==> config.mk <==
export PLATFORM = asap7
export DESIGN_NAME = keypad_scan_decoder
export DESIGN_NICKNAME = d
export VERILOG_FILES = /design/src/rtl/keypad_scan_decoder.sv
export SDC_FILE = /design/constraint.sdc
export NUM_CORES = 1
export LEC_CHECK = 0
export ABC_CLOCK_PERIOD_IN_PS = 515
export BUFFER_PORTS_ARGS = -buffer_cell BUFx2_ASAP7_75t_R
export CAP_MARGIN = 40
export CORE_MARGIN = 1
export CORE_UTILIZATION = 56
export CORNER = TC
export CTS_CLUSTER_DIAMETER = 5
export CTS_CLUSTER_SIZE = 20
export DETAILED_ROUTE_END_ITERATION = 16
export PLACE_DENSITY = 0.86
export SYNTH_ARGS = -nofsm -noshare
export SYNTH_HDL_FRONTEND = slang
export SYNTH_SLANG_ARGS = --single-unit
export TNS_END_PERCENT = 30
==> constraint.sdc <==
# times in ps, capacitances in fF
create_clock -name clk -period 515 [get_ports clk]
set_input_delay 51.5 -clock clk [delete_from_list [all_inputs] [get_ports clk]]
set_output_delay 51.5 -clock clk [all_outputs]
set_load 2 [all_outputs]
==> src/rtl/keypad_scan_decoder.sv <==
// keypad_scan_decoder: 4x4 keypad column scanner with debounced, single-shot key decode.
// Columns rotate on a divided scan tick; a single-key row hit is debounced before acceptance.
module keypad_scan_decoder #(
    parameter int SCAN_DIV       = 49_999,
    parameter int DEBOUNCE_SCANS = 20
) (
    input  logic       clk,
    input  logic       rst,
    input  logic       en,
    input  logic [3:0] row,
    output logic [3:0] col,
    output logic [3:0] key_code,
    output logic       key_valid,
    output logic       key_held
);
    localparam int DW = $clog2(SCAN_DIV + 1);
    localparam logic [DW-1:0] DIV_END = DW'(SCAN_DIV);
    localparam logic [7:0] LAST = 8'(DEBOUNCE_SCANS - 1);
    // Nibble (row*4 + col) holds the code for that key position
    localparam logic [63:0] KEYMAP = 64'hDF0E_C987_B654_A321;

    typedef enum logic [1:0] {SCAN, DEBOUNCE, HELD} state_t;

    state_t        state_q, state_d;
    logic [3:0]    row_m_q, row_s_q;
    logic [DW-1:0] div_q;
    logic          tick;
    logic [1:0]    k_q, k_d;
    logic [3:0]    row_lat_q, row_lat_d;
    logic [7:0]    match_q, match_d;
    logic [7:0]    rel_q, rel_d;
    logic [3:0]    code_q, code_d;
    logic          valid_q, valid_d;
    logic          held_q, held_d;
    logic          one_low;
    logic [1:0]    row_idx;
    logic [5:0]    map_sel;
    logic [3:0]    map_code;

    assign tick      = div_q == DIV_END;
    assign col       = ~(4'b0001 << k_q);
    assign key_code  = code_q;
    assign key_valid = valid_q;
    assign key_held  = held_q;

    always_comb begin
        one_low  = (row_s_q == 4'b1110) || (row_s_q == 4'b1101) ||
                   (row_s_q == 4'b1011) || (row_s_q == 4'b0111);
        row_idx  = (row_lat_q == 4'b1110) ? 2'd0 :
                   (row_lat_q == 4'b1101) ? 2'd1 :
                   (row_lat_q == 4'b1011) ? 2'd2 : 2'd3;
        map_sel  = {row_idx, k_q, 2'b00};
        map_code = KEYMAP[map_sel +: 4];
    end

    always_comb begin
        state_d   = state_q;
        k_d       = k_q;
        row_lat_d = row_lat_q;
        match_d   = match_q;
        rel_d     = rel_q;
        code_d    = code_q;
        valid_d   = 1'b0;
        held_d    = held_q;
        if (tick) begin
            case (state_q)
                SCAN: begin
                    if (en && one_low) begin
                        row_lat_d = row_s_q;
                        match_d   = '0;
                        state_d   = DEBOUNCE;
                    end else begin
                        k_d = k_q + 2'd1;
                    end
                end
                DEBOUNCE: begin
                    if (!en || row_s_q != row_lat_q) begin
                        state_d = SCAN;
                        k_d     = k_q + 2'd1;
                    end else if (match_q == LAST) begin
                        code_d  = map_code;
                        valid_d = 1'b1;
                        held_d  = 1'b1;
                        rel_d   = '0;
                        state_d = HELD;
                    end else begin
                        match_d = match_q + 8'd1;
                    end
                end
                HELD: begin
                    // en is deliberately ignored here so a held key always releases cleanly
                    if (row_s_q != 4'hF) begin
                        rel_d = '0;
                    end else if (rel_q == LAST) begin
                        held_d  = 1'b0;
                        state_d = SCAN;
                        k_d     = k_q + 2'd1;
                    end else begin
                        rel_d = rel_q + 8'd1;
                    end
                end
                default: state_d = SCAN;
            endcase
        end
    end

    always_ff @(posedge clk) begin
        if (rst) begin
            row_m_q   <= '0;
            row_s_q   <= '0;
            div_q     <= '0;
            state_q   <= SCAN;
            k_q       <= '0;
            row_lat_q <= 4'hF;
            match_q   <= '0;
            rel_q     <= '0;
            code_q    <= '0;
            valid_q   <= 1'b0;
            held_q    <= 1'b0;
        end else begin
            row_m_q   <= row;
            row_s_q   <= row_m_q;
            div_q     <= tick ? '0 : div_q + 1'b1;
            state_q   <= state_d;
            k_q       <= k_d;
            row_lat_q <= row_lat_d;
            match_q   <= match_d;
            rel_q     <= rel_d;
            code_q    <= code_d;
            valid_q   <= valid_d;
            held_q    <= held_d;
        end
    end
endmodule

# Yosys cells after proc, flatten, opt, wreduce, memory -nomap -nowiden

Index checks and enable logic that the tools add are counted.

Add/subtract/negate cells: 4
Bitwise gates (word level): 4
Shift operators: 2
Reduce and logical (&&, ||, !) cells: 19
Multiplexer cells: 29
Equality and inequality tests: 24

Operator list:

| kind                      | count |
|---|---|
| $shiftx A64 B7 Y4 const A | 1 |
| $mux W8                   | 7 |
| $pmux W8 S2               | 2 |
| $eq A4 B4 Y1 const B      | 6 |
| $mux W2                   | 11 |
| $add A16 B1 Y16 const B   | 1 |
| $add A8 B1 Y8 const B     | 2 |
| $eq A16 B16 Y1 const B    | 1 |
| $eq A8 B5 Y1 const B      | 2 |
| $ne A2 B2 Y1 const B      | 8 |
| $reduce_and A5 Y1         | 3 |
| $pmux W2 S3               | 2 |
| $reduce_and A6 Y1         | 2 |
| $mux W1                   | 6 |
| $ne A3 B3 Y1 const B      | 2 |
| $eq A4 B3 Y1 const B      | 1 |
| $logic_or A1 B1 Y1        | 4 |
| $ne A4 B4 Y1              | 1 |
| $ne A4 B4 Y1 const B      | 1 |
| $not A4 Y4                | 1 |
| $reduce_and A4 Y1         | 1 |
| $reduce_bool A2 Y1        | 2 |
| $reduce_or A4 Y1          | 1 |
| $shl A1 B2 Y4 const A     | 1 |
| other kinds (11)          | 13 |

Logic and storage cells: 93
Register bits after elaboration: 54
Input bits: 7
Output and inout port bits: 10

# Longest topological paths before layout

Gate-level depths: netlist (run 1).

Word-level depth: 7
Depth in mapped cells: 8
Gate-level depth less buffers: 6

# Worst setup path after synthesis (run 1)

OpenSTA, ideal clock, no wires.

Path type: register to register
Start point: register div_q[0]
End point: register div_q[14]
Path buffers: 0
Slack: 163.0 ps
Required time: 497.7 ps
Stages on the path, launching flop included: 7
Period minus slack after synthesis: 352.0 ps
Arrival time: 334.7 ps
Setup time: 17.3 ps
Cell sequence: DFFHQNx1 -> OR5x1 -> OR4x1 -> OR5x1 -> OR3x1 -> XOR2x2 -> AND2x2

Longest elaborated chain between the ends: 2
Elaborated cells between the ends (all ways): 3
Classes of those cells: add/sub (1); eq/ne (1); reduce/logical (1)

Ends and longest elaborated chain:

| element                                                                 | RTL line | text |
|---|---|---|
| start, declared                                                         | 26       | `logic [DW-1:0] div_q;` |
| start signal, assigned                                                  | 123      | `div_q <= tick ? '0 : div_q + 1'b1;` |
| parallel branches: the longest is 2 deep, another holds $add A16 B1 Y16 | -        |  |

Several ways; the timed one is not identified.
A chain may end at the register's enable or synchronous reset.

# Worst setup path in the final report (run 1)

Ends and elaborated chain as after synthesis.

==> metrics, run 1 <==
status=complete, no violations; RSZ-0062 raised after global routing=no; Pint=0.144 mW; Final Setup Violations=0; WHS Path Cells=3; root buf cell=BUFx2; die area=118 um^2; mean area per synthesized cell=0.124 um^2; first-pass GRT wire length=1.16 mm; Worst Setup Slack, final=143 ps; final WL=673 um; Final TNS setup=0 ps; CTS tree=built; CTS resizes=0; crit end category=register; Setup WS pre-CTS=146 ps; Tcrit/Tclk final=72.3%; Post-CTS Hold Fix Bufs=0; buffers and inverters on the worst path=0; Crit path top cell by count=OR5x1; n_diodes=0; All-Layer GR Usage=7.07%; Inserted Clock Buffers=5; Yosys top cell area share=36.0%; Slew Limit Headroom=50.5%; combinational share of power=4.2%; Peak VDD IR=0.00117 V; via/cell ratio=6.94; Seq/Total Area, Yosys=36.0%; Yosys top cell by area=DFFHQNx1; global route total overflow=0; crit path kind=reg -> reg; Routed WL per cell=1.57 um; r2r startpoint=div_q[0]; CP top delay family=simple AND/OR/NAND/NOR gates; slowest stage cell, crit path=DFFHQNx1; Sw Ratio=24.7%; footprint of the multi-input gates=25.2 um^2; peak per-stage delay on the critical path=79 ps; maxcap violations=0; skew final=7.18 ps; Critical Path, Cell by Cell=OR5x1, OR4x1, OR5x1, OR3x1, XOR2x2, AND2x2; r2r worst-path depth=6; FMAX=2.69 GHz; Hold Crit Class=in -> reg; gp weighted congestion=0.577; Final Hold Viols=0; CTS H-tree lvls=2; min-delay src=row[0]; clock sink count=54; initial drt markers=120; Post-Syn Area=43.8 um^2; nets=370; Slew Limit Fails=0; worst hold margin=18.1 ps; postcts setup bufs=0; pwr dens=4110 mW/mm^2; vias=2,971; Port Buf Inserts=16; vias in the first global route=2,778; #FFs+latches synth=54; Critical Path AT=423 ps; fillers=403; CP Launch Type=register; Final Util=61.2%; maximum root-to-sink buffer count=2; clock share of power=30.0%; Hold Path End=row_m_q[0]; core area=76.0 um^2; register area=15.7 um^2; Netlist cell types=32; Crit Path Max Fanout=6; largest net degree at the start of global routing=38; share of total power in sequential cells=65.8%; R2R Setup Slk=143 ps; FF-to-FF End=div_q[14]; slew of the pin with the lowest slew margin=158 ps; Synth Warn #=1; area grow syn2layout=6.33%; minimum clock period=372 ps; DRC=0; I/O pin cnt=17; Synth Instances=353; width of the die=10.8 um; DP HPWL=493 um; DP Area=45.6 um^2; Starting Density=57.6%; clock slew at reported path FFs=52 ps; leakage=43.2 nW; Worst-Skew Late Latency=61 ps; die height=10.8 um; share of layout cells above drive strength 1=23.9%; worst path required time=566 ps; syn nets=360; Row Count=32; Pre-Repair DR Iteration Count=4; Final ANT Viol Nets=0; synth top area cells=DFFHQNx1 (36%), NAND2x1 (6.8%), OR3x1 (5.6%), AND3x1 (4.6%), AO21x1 (4.2%); final instance area=46.6 um^2; Psw=0.0472 mW
## final cells by class
cell class / count / share of cell area (%)
Tap cell: 64 / 4.01
Sequential cell: 54 / 33.8
Multi-Input combinational cell: 246 / 54.2
Timing Repair Buffer: 20 / 3.13
Inverter: 36 / 3.41
Clock buffer: 6 / 1.03
Clock inverter: 2 / 0.438
## how the worst max path moves through the flow
| stage | start | endpoint | cells after the start |
|---|---|---|---|
| finish | div_q[0] | div_q[14] | 6 |
| global route | div_q[0] | rel_q[5] | 6 |
| CTS | div_q[0] | div_q[14] | 6 |
| detailed placement | div_q[0] | rel_q[7] | 6 |
| global placement | div_q[0] | rel_q[5] | 6 |
| floorplan | div_q[0] | div_q[14] | 6 |
## metrics by stage
step	power, mW	std cells
floorplan	0.138	353
global placement	0.139	416
detailed placement	0.139	416
CTS	0.192	424
global route	0.196	428
finish	0.191	428
## logic make-up (layout without fill, tap and decap cells)
family,count (synthesis),in the layout,share of synthesized area (%)
xor gates and xnor gates,12,12,4.39
and+or+nand+nor,166,166,35.3
AOI/OAI and AO/OA,68,68,17.9
buffers and inverters,53,64,6.46
DFF,54,54,36.0
## tightest hold or removal path, cell delays in order
cell    delay (ps)
BUFx2           15
BUFx2           17
AND2x2          18
## power by group through the flow
stage	combinational (mW)	clock [mW]	sequential (mW)
finish	0.00805	0.0575	0.126
global route	0.00845	0.0617	0.126
CTS	0.00761	0.0583	0.126
detailed placement	0.00757	0	0.132
global placement	0.00746	0	0.132
floorplan	0.00664	0	0.131
## cells in the final DEF, fill, tap and decap left out, drive strengths merged, types with 5 or more instances in the layout
master and n:
OR4 17, OA21 5, XNOR2 8, INV 38, AOI21 7, OAI21 14
AND2 18, AO21 21, DFFHQN 54, NOR2 14, BUF 26, AND3 24
OR3 28, AND4 5, NAND2 34, OR5 5, OR2 14
## sequential cells by signal, indices dropped and copies added, names as in the netlist
| name | count |
|---|---|
| div_q | 16 |
| match_q | 8 |
| rel_q | 8 |
| key_code | 4 |
| row_lat_q | 4 |
| row_m_q | 4 |
| row_s_q | 4 |
| k_q | 2 |
| state_q | 2 |
| key_held | 1 |
| key_valid | 1 |
## routing by layer
| layer | up-vias | GRT usage [%] | routed length (um) |
|---|---|---|---|
| M1 | 1241 | - | - |
| M2 | 1570 | 15.8 | 266 |
| M3 | 147 | 15.3 | 347 |
| M4 | 13 | 1.54 | 48 |
| M5 | 0 | 1.49 | 12 |
| M6 | 0 | 0 | 0 |
| M7 | - | 0 | 0 |
## cell usage after synthesis (all sizes together)
cell	number
AND2	18
AND3	24
AND4	5
AND5	1
AO21	21
AO221	1
AO222	1
AO31	1
AO32	4
AOI21	7
AOI211	3
AOI22	2
BUF	17
DFFHQN	54
INV	36
NAND2	34
NAND3	4
NOR2	14
NOR3	2
OA21	5
OA211	4
OA22	2
OAI21	14
OAI22	3
OR2	14
OR3	28
OR4	17
OR5	5
XNOR2	8
XOR2	4
Note: power is estimated with default switching activity, not from simulation.
==> run 2, diff against run 1 <==
--- a/config.mk
+++ b/config.mk
@@ -5,16 +5,16 @@
 export SDC_FILE = /design/constraint.sdc
 export NUM_CORES = 1
 export LEC_CHECK = 0
-export ABC_CLOCK_PERIOD_IN_PS = 515
+export ABC_CLOCK_PERIOD_IN_PS = 305
 export BUFFER_PORTS_ARGS = -buffer_cell BUFx2_ASAP7_75t_R
 export CAP_MARGIN = 40
 export CORE_MARGIN = 1
-export CORE_UTILIZATION = 56
+export CORE_UTILIZATION = 55
 export CORNER = TC
 export CTS_CLUSTER_DIAMETER = 5
 export CTS_CLUSTER_SIZE = 20
 export DETAILED_ROUTE_END_ITERATION = 16
-export PLACE_DENSITY = 0.86
+export PLACE_DENSITY = 0.88
 export SYNTH_ARGS = -nofsm -noshare
 export SYNTH_HDL_FRONTEND = slang
 export SYNTH_SLANG_ARGS = --single-unit
==> constraint.sdc (replaced) <==
# times in ps, capacitances in fF
create_clock -name clk -period 305 [get_ports clk]
set_input_delay 30.5 -clock clk [delete_from_list [all_inputs] [get_ports clk]]
set_output_delay 30.5 -clock clk [all_outputs]
set_load 2 [all_outputs]
==> run 2 against run 1 <==
The flow now finishes with violations (negative setup slack); non-clock buffer count increased by 74; clock power up 110%; clock skew decreased by 0.12 ps; power increased by 83%; global-route usage rose by 1.4 points; critical path depth grew 1; final area rose by 15%; routed wire length up 27%; cell count is 17% higher; sequential share of layout area is 4.3 points lower; critical path type unchanged; critical endpoint unchanged.
==> metrics, run 2 (synthesized netlist as in run 1, its figures left out) <==
status=finished with violations; failing checks=negative setup slack; core area=76.5 um^2 (+0.61%); Most flops, register=div_q; clock slew at reported path FFs=48 ps (-4 ps); buffers and inverters on the worst path=1 (+1); crit path kind=reg -> reg; All-Layer GR Usage=8.48% (+1.4 points); clock sink count=54 (unchanged); CP Launch Type=register; width of the die=10.9 um (+0.74%); root buf cell=BUFx2; largest net degree at the start of global routing=18 (-53%); peak per-stage delay on the critical path=64 ps (-15 ps); Slew Limit Headroom=78.0% (+28 points); slowest stage cell, crit path=DFFHQNx1; share of layout cells above drive strength 1=37.3% (+13 points); minimum clock period=330 ps (-42.0 ps); gp weighted congestion=0.549 (-4.9%); RSZ-0062 raised after global routing=yes; top flop regs=div_q: 16 flops, match_q: 8 flops, rel_q: 8 flops; n_diodes=0 (unchanged); Row Count=32 (unchanged); total power=0.350 mW (+83%); Pre-Repair DR Iteration Count=3 (-1); worst path required time=354 ps (-212 ps); first-pass GRT wire length=1.35 mm (+16%); footprint of the multi-input gates=25.4 um^2 (+0.81%); Inserted Clock Buffers=5 (unchanged); maximum root-to-sink buffer count=2 (unchanged); DP HPWL=607 um (+23%); Final TNS setup=-171 ps (-171 ps); DP Area=50.9 um^2 (+12%); leakage=57.5 nW (+33%); Critical Path AT=379 ps (-44 ps); final instance area=53.4 um^2 (+15%); nets=444 (+20%); Final ANT Viol Nets=0 (unchanged); Peak VDD IR=0.00269 V (+130%); FMAX=3.03 GHz (+13%); I/O pin cnt=17 (unchanged); die height=10.9 um (+0.74%); Final Util=69.7% (+8.5 points); Crit Path Max Fanout=4 (-2); Hold Crit Class=in -> reg; maxcap violations=0 (unchanged); Slew Limit Fails=0 (unchanged); vias in the first global route=3,191 (+15%); Final Setup Violations=20 (+20); pwr dens=6560 mW/mm^2 (+59%); final WL=855 um (+27%); Port Buf Inserts=16 (unchanged); CTS tree=built; initial drt markers=86 (-28%); leading cell types in the layout, fill and taps excluded=BUFx3 (69), DFFHQNx1 (54), INVx1 (35); Worst-Skew Late Latency=60 ps (about the same); die area=119 um^2 (+1.5%); Critical Path, Cell by Cell=BUFx3, OR5x1, OR4x1, OR5x1, OR3x1, XOR2x2, AND2x2; Starting Density=57.2% (-0.35 points); CP top delay family=simple AND/OR/NAND/NOR gates; Worst Setup Slack, final=-25.4 ps (-168 ps); max reg flops=16 (unchanged); vias=3,469 (+17%); skew final=7.07 ps (-0.117 ps); area grow syn2layout=21.8%; DRC=0 (unchanged); Final Hold Viols=0 (unchanged); Crit path top cell by count=OR5x1; leading cell type in the layout, fill and taps excluded=BUFx3; crit end category=register; Tcrit/Tclk final=108% (+36 points); CTS H-tree lvls=2 (unchanged); register area=15.7 um^2 (unchanged); fillers=358 (-11%); global route total overflow=0 (unchanged); Routed WL per cell=1.71 um (+8.5%); via/cell ratio=6.92 (-0.25%); slew of the pin with the lowest slew margin=70.4 ps (-88.1 ps)
-- run 2: what timing repair did --
item | CTS | global route
hold buffers | 8 | 1
setup endpoints to repair | 23 | 30
setup buffers | 4 | 4
hold endpoints to repair | 5 | 1
resized for setup | 2 | 1
pin swaps | 15 | 7
-- run 2: power breakdown --
part | internal, mW | total (mW) | switching (mW)
Clock | 0.0525 | 0.118 | 0.0653
Sequential | 0.210 | 0.211 | 0.00144
Combinational | 0.0110 | 0.0212 | 0.0101
-- run 2: tightest hold or removal path, delay by kind of cell --
kind,cells,cell delay (ps)
buffers and inverters,2,40
and+or+nand+nor,1,17
-- run 2: path summary, 6_finish.rpt --
kind	from	end	slack [ps]	cells past startpoint
setup / recovery	div_q[2]	div_q[14]	-25	7
hold / removal	rst	row_s_q[3]	9	3
setup reg to reg	div_q[2]	div_q[14]	-25	7
hold reg to reg	row_m_q[2]	row_s_q[2]	43	1
-- run 2: layout make-up --
cell class	instances	area share (%)
clock buffers	7	1.64
inverters	36	2.98
multi-input cells	246	47.7
flip-flops and latches	54	29.5
well taps	64	3.50
repair buffers	94	14.7
-- run 2: layer usage --
metal	GRT usage, %	routed length [um]	vias to the layer above
M7	0	0	-
M4	1.83	56	20
M1	-	-	1387
M3	18.6	467	193
M5	2.21	19	0
M2	18.3	312	1869
M6	0	0	0
-- run 2: through the flow --
stage	setup slack, ps	instances	hold WS (ps)
after floorplan	-40.6	353	36.5
after global placement	-11.8	477	48.9
after detailed placement	-16.8	477	48.7
after CTS	-21.2	496	0.867
after global routing	-29.4	501	5.97
final	-25.4	501	9.31
==> run 3, diff against run 2 <==
--- a/config.mk
+++ b/config.mk
@@ -5,16 +5,16 @@
 export SDC_FILE = /design/constraint.sdc
 export NUM_CORES = 1
 export LEC_CHECK = 0
-export ABC_CLOCK_PERIOD_IN_PS = 305
+export ABC_CLOCK_PERIOD_IN_PS = 390
 export BUFFER_PORTS_ARGS = -buffer_cell BUFx2_ASAP7_75t_R
 export CAP_MARGIN = 40
 export CORE_MARGIN = 1
-export CORE_UTILIZATION = 55
+export CORE_UTILIZATION = 56
 export CORNER = TC
 export CTS_CLUSTER_DIAMETER = 5
 export CTS_CLUSTER_SIZE = 20
 export DETAILED_ROUTE_END_ITERATION = 16
-export PLACE_DENSITY = 0.88
+export PLACE_DENSITY = 0.86
 export SYNTH_ARGS = -nofsm -noshare
 export SYNTH_HDL_FRONTEND = slang
 export SYNTH_SLANG_ARGS = --single-unit
==> constraint.sdc (replaced) <==
# times in ps, capacitances in fF
create_clock -name clk -period 390 [get_ports clk]
set_input_delay 39 -clock clk [delete_from_list [all_inputs] [get_ports clk]]
set_output_delay 39 -clock clk [all_outputs]
set_load 2 [all_outputs]
==> run 3 against run 2 <==
The run now ends clean; hold slack worse by 6.9 ps; register-to-register slack better by 39 ps; critical path depth shrank 1; cell count shrank 13%; critical path type unchanged; sequential share of layout area is 3.5 points higher; largest cell class unchanged; sequential power shrank 21%; global-route usage decreased by 1.2 points.
==> metrics, run 3 (synthesized netlist as in run 1, its figures left out) <==
Pint=0.189 mW (-31%); DRC=0 (unchanged); final WL=697 um (-18%); Tcrit/Tclk final=96.6% (-12 points); FF-to-FF End=rel_q[7]; status=complete, no violations; fillers=396 (+11%); via/cell ratio=6.96 (+0.47%); peak per-stage delay on the critical path=81 ps (+16 ps); crit path to=rel_q[7]; clock slew at reported path FFs=57 ps (+10 ps); Worst-Skew Late Latency=63 ps (+3 ps); gp weighted congestion=0.570 (+3.8%); clock share of power=30.7% (-3.0 points); Most flops, register=div_q; leading cell types in the layout, fill and taps excluded=DFFHQNx1 (54), INVx1 (35), NAND2x1 (34); slew of the pin with the lowest slew margin=98.3 ps (+28.0 ps); die height=10.8 um (-0.73%); Final Hold Viols=0 (unchanged); initial drt markers=102 (+19%); RSZ-0062 raised after global routing=no; leading cell type in the layout, fill and taps excluded=DFFHQNx1; Final TNS setup=0 ps (+171 ps); crit end category=register; maximum root-to-sink buffer count=2 (unchanged); CTS resizes=0 (-2); largest net degree at the start of global routing=20 (+2); WL M3=349 um (-25%); maxcap violations=0 (unchanged); max reg flops=16 (unchanged); Port Buf Inserts=16 (unchanged); Final ANT Viol Nets=0 (unchanged); Final Setup Violations=0 (-100%); Pre-Repair DR Iteration Count=4 (+1); combinational share of power=4.5% (-1.5 points); postcts setup bufs=0 (-4); buffers and inverters on the worst path=0 (-1); CTS H-tree lvls=2 (unchanged); All-Layer GR Usage=7.31% (-1.2 points); minimum clock period=377 ps (+46.2 ps); Sw Ratio=26.3% (+4.3 points); r2r startpoint=div_q[0]; Peak VDD IR=0.00190 V (-30%); Inserted Clock Buffers=5 (unchanged); CP startpoint=div_q[0]; M4 wire length=41 um (-27%); core area=76.0 um^2 (-0.61%); width of the die=10.8 um (-0.73%); M2 Wirelength=295 um (-5.4%); area grow syn2layout=9.02%; nets=379 (-15%); DP HPWL=512 um (-16%); Starting Density=57.6% (+0.35 points); FMAX=2.66 GHz (-12%); die area=118 um^2 (-1.5%); r2r worst-path depth=6 (-1); worst path required time=439 ps (+86 ps); top flop regs=div_q: 16 flops, match_q: 8 flops, rel_q: 8 flops; slowest stage cell, crit path=DFFHQNx1; Worst Setup Slack, final=13.4 ps (+38.8 ps); pwr dens=5370 mW/mm^2 (-18%); clock sink count=54 (unchanged); CTS tree=built; Hold Crit Class=in -> reg; Slew Limit Headroom=69.3% (-8.7 points); CP Launch Type=register; crit path kind=reg -> reg; vias=3,040 (-12%); skew final=8.05 ps (+0.989 ps); share of layout cells above drive strength 1=25.7% (-12 points); Psw=0.0674 mW (-12%); global route total overflow=0 (unchanged); Critical Path, Cell by Cell=OR4x1, OR4x1, OR3x1, OR4x1, OR5x1, NAND2x1; R2R Setup Slk=13 ps (+39 ps); CP top delay family=simple AND/OR/NAND/NOR gates; I/O pin cnt=17 (unchanged); Slew Limit Fails=0 (unchanged); Crit path top cell by count=OR4x1; Critical Path AT=426 ps (+47 ps); share of total power in sequential cells=64.8% (+4.5 points); Setup WS pre-CTS=22.1 ps (+39.0 ps); Crit Path Max Fanout=7 (+3); root buf cell=BUFx2; Row Count=32 (unchanged); vias in the first global route=2,848 (-11%); first-pass GRT wire length=1.20 mm (-11%); Routed WL per cell=1.59 um (-6.5%); leakage=44.6 nW (-22%); n_diodes=0 (unchanged); Critical Path Stages=6 (-1)
run 3: worst min path at each step:
stage / start / to / slack (ps) / depth (start not counted)
2_1_floorplan: row[0] / row_m_q[0] / 45 / 1
3_3_place_gp: row_m_q[0] / row_s_q[0] / 50 / 1
3_5_place_dp: row_m_q[1] / row_s_q[1] / 48 / 1
4_1_cts: row[2] / row_m_q[2] / 0.6 / 3
5_1_grt: row[3] / row_m_q[3] / 0.9 / 3
6_report: row[3] / row_m_q[3] / 2 / 3
run 3: per-stage QoR:
stage               util (%)  power [mW]  cells  hold slack (ps)  instance area, um^2
detailed placement      60.8       0.184    423             48.0                 46.2
floorplan                  -       0.182    353             45.0                 43.8
finish                  62.8       0.256    437             2.39                 47.7
global route            62.8       0.262    437            0.876                 47.7
global placement        60.8       0.184    423             49.8                 46.2
CTS                     62.6       0.257    435            0.629                 47.6
run 3: metal layers:
| layer | vias to the layer above | track usage, % | part of all wire, % |
|---|---|---|---|
| M1 | 1259 | - | - |
| M2 | 1644 | 17.5 | 42 |
| M3 | 124 | 14.9 | 50 |
| M4 | 13 | 1.44 | 5.9 |
| M5 | 0 | 1.56 | 1.4 |
| M6 | 0 | 0 | 0 |
| M7 | - | 0 | 0 |
run 3: power by group through the flow:
stage	Combinational (mW)	Clock, mW	Sequential [mW]
4_1_cts	0.0111	0.0792	0.166
6_report	0.0114	0.0788	0.166
5_1_grt	0.0119	0.0837	0.167
3_5_place_dp	0.0104	0	0.174
3_3_place_gp	0.0104	0	0.174
2_1_floorplan	0.00876	0	0.174
run 3: tightest hold or removal path: cells and delay by family:
kind | cells | cell delay, ps
buffers and inverters | 2 | 31
AND/OR/NAND/NOR | 1 | 17
run 3: cell type report:
type | count | area, um^2 | area share (%)
timing repair buffer | 29 | 2.22 | 4.64
clock buffer | 5 | 0.365 | 0.763
multi-input combinational | 246 | 25.2 | 52.8
clock inverter | 3 | 0.744 | 1.56
inverter | 36 | 1.59 | 3.33
tap | 64 | 1.87 | 3.91
sequential | 54 | 15.7 | 33.0
run 3: what timing repair did:
action | CTS | global route
hold buffers | 4 | 2
endpoints found under the setup margin | 0 | 0
hold endpoints to repair | 4 | 2
